## src/rtl/mic1_mem_ctrl.sv

```systemverilog
`default_nettype none
// ============================================================================
// Module   : mic1_mem_ctrl
// Purpose  : MIC-1 memory controller; data and fetch requests share one bus.
// Config   : MIC1_MEM_TIMEOUT_EN adds a 255-cycle bus timeout.
// Revision : 1.0 - initial release
// ============================================================================
module mic1_mem_ctrl (
  input  logic        clock,
  input  logic        reset,
  input  logic        rd_req,
  input  logic        wr_req,
  input  logic        fetch_req,
  input  logic [31:0] mar,
  input  logic [31:0] mdr,
  input  logic [31:0] pc,
  output logic [31:0] ram_data,
  output logic [31:0] rom_data,
  output logic        rd_done,
  output logic        wr_done,
  output logic        fetch_done,
  output logic        busy,
  output logic        err,
  output logic [31:0] mem_addr,
  output logic [31:0] mem_wdata,
  output logic        mem_re,
  output logic        mem_we,
  input  logic [31:0] mem_rdata,
  input  logic        mem_ack
);

  typedef enum logic [1:0] {
    IDLE    = 2'd0,
    DATA_RD = 2'd1,
    DATA_WR = 2'd2,
    FETCH   = 2'd3
  } state_t;

  state_t      r_state;
  state_t      w_next;

  logic        r_d_valid;
  logic        r_d_write;
  logic [29:0] r_d_mar;
  logic [31:0] r_d_mdr;
  logic        r_f_valid;
  logic [31:0] r_f_pc;

  logic        w_tmo;
  logic        w_ack;
  logic [31:0] w_rdata;
  logic [7:0]  w_lane;
  logic        w_data_clr;
  logic        w_fetch_clr;
  logic        w_data_req;
  logic        w_data_drop;
  logic        w_fetch_drop;
  logic        w_unused_ok;

  // Word addressing discards the top two MAR bits.
  assign w_unused_ok = &{1'b0, mar[31:30]};

`ifdef MIC1_MEM_TIMEOUT_EN
  localparam logic [7:0] C_TMO_LAST = 8'd254;
  logic [7:0] r_tmo_cnt;

  always_ff @(posedge clock or posedge reset) begin
    if (reset) begin
      r_tmo_cnt <= 8'd0;
    end else if (r_state == IDLE || w_ack) begin
      r_tmo_cnt <= 8'd0;
    end else begin
      r_tmo_cnt <= r_tmo_cnt + 8'd1;
    end
  end

  // Fires during the 255th bus cycle without an acknowledge.
  assign w_tmo   = (r_state != IDLE) && !mem_ack && (r_tmo_cnt == C_TMO_LAST);
  assign w_rdata = w_tmo ? 32'hDEADBEEF : mem_rdata;
`else
  assign w_tmo   = 1'b0;
  assign w_rdata = mem_rdata;
`endif

  assign w_ack        = mem_ack | w_tmo;
  assign w_data_clr   = w_ack && (r_state == DATA_RD || r_state == DATA_WR);
  assign w_fetch_clr  = w_ack && (r_state == FETCH);
  assign w_data_req   = rd_req | wr_req;
  // An occupied slot still accepts a request on the edge it is being freed.
  assign w_data_drop  = w_data_req && r_d_valid && !w_data_clr;
  assign w_fetch_drop = fetch_req && r_f_valid && !w_fetch_clr;

  always_ff @(posedge clock or posedge reset) begin
    if (reset) begin
      r_state <= IDLE;
    end else begin
      r_state <= w_next;
    end
  end

  always_comb begin
    w_next    = r_state;
    mem_addr  = 32'd0;
    mem_wdata = 32'd0;
    mem_re    = 1'b0;
    mem_we    = 1'b0;
    case (r_state)
      IDLE: begin
        if (r_d_valid) begin
          w_next = r_d_write ? DATA_WR : DATA_RD;
        end else if (r_f_valid) begin
          w_next = FETCH;
        end
      end
      DATA_RD: begin
        mem_addr  = {r_d_mar, 2'b00};
        mem_wdata = r_d_mdr;
        mem_re    = 1'b1;
        if (w_ack) w_next = IDLE;
      end
      DATA_WR: begin
        mem_addr  = {r_d_mar, 2'b00};
        mem_wdata = r_d_mdr;
        mem_we    = 1'b1;
        if (w_ack) w_next = IDLE;
      end
      FETCH: begin
        mem_addr = {r_f_pc[31:2], 2'b00};
        mem_re   = 1'b1;
        if (w_ack) w_next = IDLE;
      end
      default: w_next = IDLE;
    endcase
  end

  always_ff @(posedge clock or posedge reset) begin
    if (reset) begin
      r_d_valid <= 1'b0;
      r_d_write <= 1'b0;
      r_d_mar   <= 30'd0;
      r_d_mdr   <= 32'd0;
      r_f_valid <= 1'b0;
      r_f_pc    <= 32'd0;
      err       <= 1'b0;
    end else begin
      if (w_data_req && !w_data_drop) begin
        r_d_valid <= 1'b1;
        r_d_write <= wr_req;
        r_d_mar   <= mar[29:0];
        r_d_mdr   <= mdr;
      end else if (w_data_clr) begin
        r_d_valid <= 1'b0;
      end
      if (fetch_req && !w_fetch_drop) begin
        r_f_valid <= 1'b1;
        r_f_pc    <= pc;
      end else if (w_fetch_clr) begin
        r_f_valid <= 1'b0;
      end
      if (w_data_drop || w_fetch_drop || (rd_req && wr_req) || w_tmo) begin
        err <= 1'b1;
      end
    end
  end

  always_comb begin
    w_lane = w_rdata[7:0];
    case (r_f_pc[1:0])
      2'd0:    w_lane = w_rdata[7:0];
      2'd1:    w_lane = w_rdata[15:8];
      2'd2:    w_lane = w_rdata[23:16];
      default: w_lane = w_rdata[31:24];
    endcase
  end

  always_ff @(posedge clock or posedge reset) begin
    if (reset) begin
      ram_data   <= 32'd0;
      rom_data   <= 32'd0;
      rd_done    <= 1'b0;
      wr_done    <= 1'b0;
      fetch_done <= 1'b0;
    end else begin
      rd_done    <= w_ack && (r_state == DATA_RD);
      wr_done    <= w_ack && (r_state == DATA_WR);
      fetch_done <= w_fetch_clr;
      if (w_ack && r_state == DATA_RD) ram_data <= w_rdata;
      if (w_fetch_clr) rom_data <= {24'd0, w_lane};
    end
  end

  assign busy = r_d_valid | r_f_valid | (r_state != IDLE);

endmodule
`default_nettype wire

```

## config.mk

```make
export PLATFORM = asap7
export DESIGN_NAME = mic1_mem_ctrl
export DESIGN_NICKNAME = d
export VERILOG_FILES = /design/src/rtl/mic1_mem_ctrl.sv
export SDC_FILE = /design/constraint.sdc
export NUM_CORES = 1
export LEC_CHECK = 0
export BUFFER_PORTS_ARGS = -buffer_cell BUFx2_ASAP7_75t_R
export CORE_MARGIN = 1.2
export CORE_UTILIZATION = 53
export CORNER = TC
export DETAILED_ROUTE_END_ITERATION = 10
export GPL_TIMING_DRIVEN = 0
export PLACE_DENSITY = 0.83
export SLEW_MARGIN = 20
export SYNTH_ARGS = -nofsm -noshare
export SYNTH_HDL_FRONTEND = slang
export SYNTH_SLANG_ARGS = --single-unit
```

## constraint.sdc

```tcl
# times in ps, capacitances in fF
create_clock -name clock -period 615 [get_ports clock]
set_input_delay 153.75 -clock clock [delete_from_list [all_inputs] [get_ports clock]]
set_output_delay 153.75 -clock clock [all_outputs]
set_load 0.5 [all_outputs]
```

# Word level (Yosys, flattened, before mapping)
# Index checks and enable logic that the tools add are counted.
totals:
  register_bits: 143
  in_bits: 134
  elab_cells: 64
op_classes:
  eq_ne: 7
  mux: 14
  bitwise: 3
  n_reduce_logical: 27
ops:
  columns: ["op", "n"]
  rows:
  - ["32-bit one-hot mux with 2 select lines", 1]
  - ["32-bit two-way mux", 1]
  - ["8-bit one-hot mux with 3 select lines", 1]
  - ["1-bit logical AND", 11]
  - ["2-bit two-way mux", 4]
  - ["2-bit equality test, second input constant", 3]
  - ["1-bit two-way mux", 6]
  - ["2-bit nonzero test", 3]
  - ["2-bit by 1-bit equality test with 1-bit output, second input constant", 2]
  - ["1-bit zero test", 4]
  - ["2-bit zero test", 2]
  - ["2-bit one-hot mux with 2 select lines", 1]
  - ["2-bit OR reduction", 2]
  - ["1-bit logical OR", 3]
  - ["3-bit != test, second input constant", 1]
  - ["1-bit OR", 3]
  - ["3-bit OR reduction", 1]
  - ["2-bit by 1-bit != test with 1-bit output, second input constant", 1]
  - ["2-bit AND reduction", 1]

# Longest topological paths before layout
# Gate-level depths: netlist of the first run.
depth:
  word_depth: 8
  mapped_depth: 7
  depth_no_buf: 4

# Worst setup path after synthesis of the first run
# OpenSTA, ideal clock, no wires.
synth_path:
  path_kind: "register to output"
  from: "register r_state[1]"
  to: "output mem_wdata[11]"
  arrival_time_ps: 197.9
  t_required_ps: 461.2
  path_slack_ps: 263.3
  path_stages_with_launch: 6
  cell_sequence: "DFFASRHQNx1 BUFx6f XOR2x1 BUFx2 BUFx2 AND2x2"
synth_via:
  elab_chain_cells: 3
  elab_cells_between_ends: 4
  classes_between: "eq/ne: 2; mux: 1; reduce/logical: 1"
synth_lines:
  columns: ["item", "line", "source"]
  rows:
  - ["from (decl)", "39", "state_t r_state;"]
  - ["from (signal assigned)", "97", "r_state <= w_next;"]
  - ["2-bit by 1-bit equality test with 1-bit output / 2-bit equality test (equally long branches)", "107", "case (r_state)"]
  - ["2-bit OR reduction (no line) (*)", null, null]
  - ["32-bit two-way mux (*)", "107", null]
  - ["to (decl)", "25", "output logic [31:0] mem_wdata,"]
# Every way passes the cells marked *; elsewhere a longest branch is shown, timed or not.

# Worst setup path after layout of the first run
layout_path:
  from: "register r_state[1]"
  to: "output mem_wdata[21]"
# Same word-level chain as after synthesis.

==> metrics.yaml, run 1 <==
power.density_cell_area_nw_per_um2: 11800
tritoncts.num_buffers: 17
number_of_max_cap_violations: 0
synth_cell_types: 28
layout_min_cycle_time_ps: 484
cp_cell_sequence: "BUFx6f > XOR2x1 > BUFx2 > BUFx2 > AND2x2 > BUFx2"
clock_skew_ps: 5.17
timing.slew.headroom_pct: 66.1
slew_violations: 0
via_count: 8553
min-delay-start: "ram_data[3]$_DFFE_PP0P_"
cp.depth: 6
report.power.total_mw: 1.68
hold_depth: 2
worst_skew_pair.late_latency_ps: 83
syn_area_um2: 109
routed_wire_length_per_instance_um: 1.94
fill_cells: 1081
outcome: "finished clean"
remaining_drc_errors: 0
worst_r2r_startpoint: "r_state[0]$_DFFE_PP0P_"
drt-initial-drc-count: 161
syn_area_per_cell_um2: 0.136
ioPinCount: 269
worst-r2r-setup-slack_ps: 334
first_global_vias: 7815
floorplan.initialDensity_pct: 54.3
critPathLaunchType: "flop"
cts_root_buffer: "BUFx4"
yosys-top-cells-area: "DFFASRHQNx1 50%, OA21x2 13%, INVx1 6.1%"
setup.worst_path.class: "reg -> out"
timing.final.hold_violations: 0
fin_util_pct: 71.3
post_cts_hold_buffer_count: 0
ys_seq_elements: 143
clk_transition_reported_paths_ps: 16
netlist_instances: 801
area_of_the_core_um2: 200
critPathMaxStageDelay_ps: 59
finalNetCount: 1363
route.detailed.vias_per_inst: 6.36
dp.final_hpwl_um: 2060
maximum_vdd_ir_drop_uv: 3550
worst_setup_path_startpoint: "r_state[1]$_DFFE_PP0P_"
wire_length_of_the_first_global_routing_pass_um: 4010
cp.required_ps: 461
worstPathMaxFanout: 10
placementRows: 52
drive_above_1_share_pct: 45.3
timing.final.crit_share_pct: 78.8
ctsResizeCount: 0
cts_max_path_buffers: 2
seq_area_frac_synth_pct: 49.9
dr.pass1.iters: 4
cts_max_level: 4
synthDominantAreaCellType: "DFFASRHQNx1"
crit_reg_reg_endpoint: "r_d_mar[15]$_DFFE_PP0P_"
portBuffers: 239
crit_top_cell: "BUFx2"
min_path_type: "reg -> reg"
final-setup-viol-count: 0
wirelength_um: 2610
grt.overflow.total: 0
grt_start_max_net_pins: 46
critical_path.top_delay_family: "buffers and inverters"
timing.hold.ws_ps: 71.0
clock-sinks: 143
yosys_synthesis_warning_count: 1
dieHeight_um: 16.7
synthDominantCellAreaShare_pct: 49.9
grt_usage_pct: 11.2
timing.critical_path.buf_inv: 4
crit_path_end: "mem_wdata[21]"
antenna_violating_nets_post_route: 0
endpoint_kind: "output port"
area_of_the_die_um2: 280
cts_setup_buffers: 0
unrepaired_setup_endpoints_after_global_routing: "false"
final_weighted_congestion_in_routability_driven_placement: 0.560
crit_arrival_ps: 331
die_w_um: 16.7
max_slew.worst_pin.slew_ps: 108
p_leak_nw: 103
tritoncts: "built"
timing.fmax_mhz: 2060
antenna_cells: 0
cpMaxStageDelayCell: "DFFASRHQNx1"
worstRegToRegCells: 6
areaGrowthSynthToFinish_pct: 31.3
-- tightest hold or removal path: stages, from the launching register on --
cell	delay, ps
DFFASRHQNx1	59
NAND2x1	11
OA21x2	16
-- cells in the final DEF, fill, tap and decap left out, types with 2 or more instances in the layout --
cell,count
TIEHIx1,143
INVx4,3
BUFx6f,8
TIELOx1,26
INVx5,4
AO21x1,53
BUFx2,301
OAI21x1,4
AO22x1,22
AO221x1,5
AOI21x1,3
OR2x2,17
BUFx16f,2
INVx2,2
OA21x2,143
OR3x1,63
INVx3,4
INVx1,150
BUFx10,16
INVx6,2
BUFx3,8
AND2x2,38
AND3x1,15
NOR2x1,8
OA211x2,6
NAND2x1,41
DFFASRHQNx1,143
-- cell type report --
class                           count  area, um^2  area share [%]
Tap cell                          104        3.03            2.12
Buffer                             79        6.50            4.56
Clock buffer                       17        3.37            2.36
Clock inverter                     14        1.78            1.25
Timing Repair Buffer              242        18.5            13.0
Sequential cell                   143        54.2            38.0
Inverter                          153        6.77            4.74
Tie cell                          169        7.39            5.18
Multi-Input combinational cell    424        41.2            28.8
-- metal layers --
metal | vias up | track usage, % | wire length (um)
M1 | 3224 | - | -
M2 | 4500 | 25.0 | 917
M3 | 663 | 20.4 | 1170
M4 | 166 | 5.54 | 372
M5 | 0 | 4.44 | 149
M6 | 0 | 0 | 0
M7 | - | 0 | 0
-- kinds of logic (layout without fill, tap and decap cells) --
| kind of cell | Yosys count | after routing | share of synthesized area (%) |
|---|---|---|---|
| other | 2 | 169 | 0.0805 |
| and+or+nand+nor | 184 | 184 | 14.9 |
| xor gates and xnor gates | 1 | 1 | 0.161 |
| buffers and inverters | 232 | 505 | 12.2 |
| DFF | 143 | 143 | 49.9 |
| AOI/OAI and AO/OA | 239 | 239 | 22.8 |
-- power by group --
part	internal (mW)	switching, mW
clock	0.126	0.122
combinational	0.510	0.388
sequential	0.482	0.0546
-- flip-flops by register name, summed over array words and instances (netlist names), 2 cells and up --
name      flops
r_f_pc       32
r_d_mar      30
ram_data     32
rom_data      8
r_d_mdr      32
r_state       2
-- how the worst min path moves through the flow --
stage,endpoint
2_1_floorplan,rom_data[4]$_DFFE_PP0P_
3_3_place_gp,ram_data[2]$_DFFE_PP0P_
3_5_place_dp,ram_data[2]$_DFFE_PP0P_
4_1_cts,ram_data[2]$_DFFE_PP0P_
5_1_grt,ram_data[2]$_DFFE_PP0P_
6_report,ram_data[3]$_DFFE_PP0P_
-- stage by stage --
| step | std cells | instance area, um^2 | TNS [ps] | setup slack [ps] |
|---|---|---|---|---|
| floorplan | 968 | 116 | 0 | 74.3 |
| global placement | 1311 | 136 | -5655 | -45.8 |
| detailed placement | 1314 | 138 | 0 | 223 |
| CTS | 1345 | 143 | 0 | 131 |
| global route | 1345 | 143 | 0 | 119 |
| finish | 1345 | 143 | 0 | 131 |
-- cells in the mapped netlist, drive strengths merged --
master / number
INV: 153
AO221: 5
AND2: 39
AO22: 22
TIEHI: 1
AOI21: 3
AO21: 54
BUF: 79
AOI221: 1
TIELO: 1
OA211: 6
NOR2: 9
AO32: 1
DFFASRHQN: 143
OA21: 143
OAI21: 4
AND3: 15
OR3: 63
NAND2: 41
OR2: 17
XOR2: 1
(Power assumes the default switching activity.)
==> run 2, diff against run 1 <==
==> constraint.sdc (replaced) <==
# times in ps, capacitances in fF
create_clock -name clock -period 460 [get_ports clock]
set_input_delay 115 -clock clock [delete_from_list [all_inputs] [get_ports clock]]
set_output_delay 115 -clock clock [all_outputs]
set_load 0.5 [all_outputs]
==> run 2 against run 1 <==
Critical path depth unchanged. Sequential cell count unchanged. Total power grew 35%. Via count up 0.64%. Setup slack lost 110 ps. Highest routed layer unchanged. Final cell count unchanged.
==> metrics.yaml, run 2 (synthesized netlist as in run 1, its figures left out) <==
remaining_drc_errors: 0  # unchanged
grt_usage_pct: 11.2  # +0.069 points
grt.overflow.total: 0  # unchanged
dieHeight_um: 16.7  # unchanged
critical_path.top_delay_family: "buffers and inverters"
critPathMaxStageDelay_ps: 59  # about the same
multi_input_combinational_cell_area_um2: 41.2  # unchanged
reg_top3: "r_d_mdr (32), r_f_pc (32), ram_data (32)"
worst_r2r_startpoint: "r_state[0]$_DFFE_PP0P_"
timing.hold.ws_ps: 46.2  # -24.8 ps
ioPinCount: 269  # unchanged
worstPathMaxFanout: 10  # unchanged
setup.worst_path.class: "reg -> out"
dr.pass1.iters: 4  # unchanged
worstRegToRegCells: 6  # unchanged
timing.fmax_mhz: 2280
cpMaxStageDelayCell: "DFFASRHQNx1"
slew_violations: 0  # unchanged
power.density_cell_area_nw_per_um2: 15900  # +34%
tns_ps: 0  # unchanged
floorplan.initialDensity_pct: 54.3  # unchanged
unrepaired_setup_endpoints_after_global_routing: "false"
antenna_violating_nets_post_route: 0  # unchanged
wirelength_um: 2630  # +0.80%
portBuffers: 239  # unchanged
drive_above_1_share_pct: 45.3  # unchanged
seq_area_um2: 54.2  # unchanged
crit_top_cell: "BUFx2"
clock-sinks: 143  # unchanged
layout.cells.most_common: "BUFx2"
endpoint_kind: "output port"
crit_arrival_ps: 323  # -8 ps
clk_transition_reported_paths_ps: 16  # about the same
final-setup-viol-count: 0  # unchanged
areaGrowthSynthToFinish_pct: 31.6
routed_wire_length_per_instance_um: 1.96  # +0.80%
cp.required_ps: 345  # -116 ps
cts_max_path_buffers: 2  # unchanged
timing.slew.headroom_pct: 65.4  # -0.71 points
placementRows: 52  # unchanged
dp.final_hpwl_um: 2060  # -0.16%
outcome: "finished clean"
critPathLaunchType: "flop"
wire_length_of_the_first_global_routing_pass_um: 4020  # about the same
grt_start_max_net_pins: 61  # +33%
via_count: 8608  # +0.64%
tritoncts: "built"
die_w_um: 16.7  # unchanged
clock_skew_ps: 4.52  # -0.657 ps
number_of_max_cap_violations: 0  # unchanged
p_leak_nw: 103  # +0.21%
layout_min_cycle_time_ps: 438
drt-initial-drc-count: 210  # +30%
tritoncts.num_buffers: 17  # unchanged
final_weighted_congestion_in_routability_driven_placement: 0.582  # +3.9%
crit_reg_reg_endpoint: "r_d_mar[29]$_DFFE_PP0P_"
timing.critical_path.buf_inv: 4  # unchanged
first_global_vias: 7890  # +0.96%
route.detailed.vias_per_inst: 6.40  # +0.64%
area_of_the_core_um2: 200  # unchanged
cp_cell_sequence: "BUFx6f > XOR2x1 > BUFx3 > BUFx2 > AND2x2 > BUFx2"
cts_root_buffer: "BUFx4"
timing.final.crit_share_pct: 95.2
area_of_the_die_um2: 280  # unchanged
finalNetCount: 1362  # -0.073%
cts_setup_buffers: 0  # unchanged
worst-r2r-setup-slack_ps: 177  # -157 ps
antenna_cells: 0  # unchanged
final_cell_mix: "301 x BUFx2, 150 x INVx1, 143 x OA21x2, 143 x DFFASRHQNx1, 143 x TIEHIx1"
cts_max_level: 4  # unchanged
max_slew.worst_pin.slew_ps: 111  # +2.27 ps
maximum_vdd_ir_drop_uv: 5250  # +48%
min_path_type: "in -> async"
placed_cells_incl_taps: 1313  # -0.076%
timing.final.hold_violations: 0  # unchanged
filler_free_cell_count_of_the_finished_design: 1345  # unchanged
worst_skew_pair.late_latency_ps: 83  # about the same
fill_cells: 1054  # -2.5%
==> run 2: cell count changes in the layout (fill, tap and decap cells not counted) <==
cell	before	now
BUFx3	8	9
BUFx8	0	1
INVx3	4	1
CKINVDCx5p33	1	3
BUFx16f	2	0
BUFx10	16	17
BUFx24	1	2
CKINVDCx6p67	1	0
==> run 2: power by group <==
group	internal, mW	total, mW	switching [mW]
combinational	0.683	1.20	0.518
clock	0.186	0.349	0.163
sequential	0.645	0.718	0.0732
==> run 2: what timing repair did <==
action	4_1_cts	5_1_grt
resized for setup	0	1
endpoints found under the setup margin	0	9
hold buffers	0	0
==> run 2: area by class of cell <==
class | count | area share [%]
plain buffers | 79 | 4.56
tie cells | 169 | 5.17
inverters | 153 | 4.74
flip-flops and latches | 143 | 37.9
well taps | 104 | 2.12
clock buffers | 20 | 2.67
multi-input cells | 424 | 28.8
clock inverters | 12 | 1.28
repair buffers | 241 | 12.8
==> run 2: through the flow <==
stage               setup WS [ps]  power (mW)  instance area (um^2)  utilization, %
finish                       22.0        2.27                   143            71.5
detailed placement            102        1.93                   137            68.6
floorplan                     147        1.59                   116               -
CTS                          11.5        2.28                   143            71.5
global route                 6.28        2.35                   143            71.5
global placement             82.4        1.91                   136            68.2
==> run 2: worst max-delay path by stage <==
stage,from,slack [ps],to,depth (start not counted)
6_report,r_state[0]$_DFFE_PP0P_,22,mem_wdata[22],6
5_1_grt,r_state[0]$_DFFE_PP0P_,6,mem_wdata[24],6
4_1_cts,r_state[0]$_DFFE_PP0P_,11,mem_wdata[23],6
3_5_place_dp,r_state[1]$_DFFE_PP0P_,102,mem_wdata[23],6
3_3_place_gp,reset,82,r_d_mdr[29]$_DFFE_PP0P_,2
2_1_floorplan,r_state[1]$_DFFE_PP0P_,147,mem_wdata[11],5
==> run 2: routing by layer <==
metal | up-vias | routed length (um) | GRT usage (%)
M6 | 0 | 0 | 0
M4 | 170 | 356 | 5.08
M2 | 4548 | 914 | 24.8
M3 | 668 | 1210 | 21.4
M1 | 3222 | - | -
M5 | 0 | 147 | 4.16
M7 | - | 0 | 0
==> run 3, diff against run 2 <==
--- a/config.mk
+++ b/config.mk
@@ -6,12 +6,14 @@
 export NUM_CORES = 1
 export LEC_CHECK = 0
 export BUFFER_PORTS_ARGS = -buffer_cell BUFx2_ASAP7_75t_R
+export CELL_PAD_IN_SITES_DETAIL_PLACEMENT = 1
+export CELL_PAD_IN_SITES_GLOBAL_PLACEMENT = 1
 export CORE_MARGIN = 1.2
-export CORE_UTILIZATION = 53
+export CORE_UTILIZATION = 41
 export CORNER = TC
 export DETAILED_ROUTE_END_ITERATION = 10
 export GPL_TIMING_DRIVEN = 0
-export PLACE_DENSITY = 0.83
+export PLACE_DENSITY_LB_ADDON = 0.1
 export SLEW_MARGIN = 20
 export SYNTH_ARGS = -nofsm -noshare
 export SYNTH_HDL_FRONTEND = slang
==> run 3 against run 2 <==
Clock skew rose by 3.2 ps. Critical path depth stayed put. Via count decreased by 0.53%. Final cell count increased by 1.0%. Core utilization down 16 points. Setup slack got worse by 3.3 ps. Sequential share of layout area is 0.089 points higher. Sequential power is essentially flat. Routed wire length increased by 11%. Clock power shrank 1%. Critical endpoint is now mem_wdata[16]. Largest power group unchanged.
==> metrics.yaml, run 3 (synthesized netlist as in run 1, its figures left out) <==
layout_min_cycle_time_ps: 441  # +3.33 ps
number_of_max_cap_violations: 0  # unchanged
grt_start_max_net_pins: 58  # -4.9%
areaGrowthSynthToFinish_pct: 31.3
ioPinCount: 269  # unchanged
fill_cells: 1988  # +89%
cts_root_buffer: "BUFx4"
worstPathMaxFanout: 10  # unchanged
final_cell_mix: "302 x BUFx2, 150 x INVx1, 143 x OA21x2, 143 x DFFASRHQNx1, 143 x TIEHIx1"
drive_above_1_share_pct: 45.3  # unchanged
finalNetCount: 1362  # unchanged
layout.cells.most_common: "BUFx2"
cts_max_level: 4  # unchanged
timing.final.hold_violations: 0  # unchanged
critPathLaunchType: "flop"
via_count: 8562  # -0.53%
reg_top3: "r_d_mdr (32), r_f_pc (32), ram_data (32)"
portBuffers: 239  # unchanged
maximum_vdd_ir_drop_uv: 5120  # -2.5%
unrepaired_setup_endpoints_after_global_routing: "false"
tritoncts.num_buffers: 17  # unchanged
outcome: "finished clean"
placementRows: 59  # +13%
final-setup-viol-count: 0  # unchanged
timing.fmax_mhz: 2270  # -0.75%
tritoncts: "built"
timing.hold.ws_ps: 42.2  # -4.01 ps
drt-initial-drc-count: 130  # -38%
crit_arrival_ps: 326  # +3 ps
cp.required_ps: 345  # about the same
timing.final.crit_share_pct: 95.9  # +0.72 points
dr.pass1.iters: 4  # unchanged
wire_length_of_the_first_global_routing_pass_um: 4370  # +8.8%
worst_skew_pair.late_latency_ps: 86  # +3 ps
route.detailed.vias_per_inst: 6.30  # -1.6%
antenna_cells: 0  # unchanged
area_of_the_core_um2: 258  # +29%
min_path_type: "in -> async"
cts_max_path_buffers: 2  # unchanged
power.density_cell_area_nw_per_um2: 15900  # +0.24%
timing.slew.headroom_pct: 65.1  # -0.29 points
die_w_um: 18.7  # +12%
p_leak_nw: 103  # -0.18%
remaining_drc_errors: 0  # unchanged
max_slew.worst_pin.slew_ps: 112  # +0.926 ps
wirelength_um: 2910  # +11%
routed_wire_length_per_instance_um: 2.14  # +9.5%
clock_skew_ps: 7.68  # +3.17 ps
dieHeight_um: 18.7  # +12%
endpoint_kind: "output port"
area_of_the_die_um2: 349  # +25%
grt.overflow.total: 0  # unchanged
clock-sinks: 143  # unchanged
first_global_vias: 8337  # +5.7%
cts_setup_buffers: 0  # unchanged
grt_usage_pct: 9.98  # -1.2 points
setup.worst_path.class: "reg -> out"
slew_violations: 0  # unchanged
floorplan.initialDensity_pct: 42.1  # -12 points
dp.final_hpwl_um: 2260  # +9.8%
antenna_violating_nets_post_route: 0  # unchanged
clk_transition_reported_paths_ps: 16  # about the same
tns_ps: 0  # unchanged
final_weighted_congestion_in_routability_driven_placement: 0.548  # -5.8%
## run 3: final timing paths
check	from	endpoint	slack (ps)	cells after the start
max in group asynchronous	reset	r_f_pc[14]$_DFFE_PP0P_	316	3
worst max-delay path	r_state[1]$_DFFE_PP0P_	mem_wdata[16]	19	6
worst max register to register	r_state[1]$_DFFE_PP0P_	r_d_mar[29]$_DFFE_PP0P_	172	6
worst min-delay path	reset	r_f_pc[24]$_DFFE_PP0P_	42	2
min in group clock	pc[25]	r_f_pc[25]$_DFFE_PP0P_	51	2
worst min register to register	ram_data[7]$_DFFE_PP0P_	ram_data[7]$_DFFE_PP0P_	70	2
## run 3: layout make-up
type	count	area, um^2	area share (%)
Tap cell	118	3.44	2.41
Buffer	79	6.52	4.57
Clock inverter	11	0.991	0.695
Sequential cell	143	54.2	38.0
Clock buffer	21	3.92	2.75
Inverter	153	6.78	4.75
Tie cell	169	7.39	5.18
Timing Repair Buffer	241	18.3	12.8
Multi-Input combinational cell	424	41.2	28.8
## run 3: per-layer routing
metal  track usage, %  share of wire [%]  wire [um]
M2               21.4                 36       1060
M3               19.4                 46       1340
M6                  0                  0          0
M5               3.84                6.4        186
M7                  0                  0          0
M4               4.68                 11        325
## run 3: through the flow
step | utilization (%) | total power, mW | instances | setup WS (ps) | area, um^2
floorplan | - | 1.59 | 968 | 147 | 116
global placement | 53.0 | 1.93 | 1325 | 70.8 | 137
detailed placement | 53.4 | 1.94 | 1327 | 104 | 138
CTS | 55.3 | 2.29 | 1359 | 10.1 | 143
global route | 55.3 | 2.37 | 1359 | 2.84 | 143
finish | 55.3 | 2.27 | 1359 | 18.7 | 143
## run 3: power by group
part,leakage [nW],switching [mW],internal (mW)
Sequential,26.7,0.0721,0.645
Clock,6.96,0.158,0.186
Combinational,69.2,0.525,0.683
## run 3: critical path: stages (launching register included)
cell	delay (ps)
DFFASRHQNx1	59
BUFx6f	27
XOR2x1	36
BUFx3	34
BUFx2	35
AND2x2	28
BUFx2	18
## run 3: what timing repair did
action,4_1_cts,5_1_grt
endpoints found under the setup margin,0,20
endpoints found under the hold margin,0,0
hold buffers,0,0
resized for setup,0,1
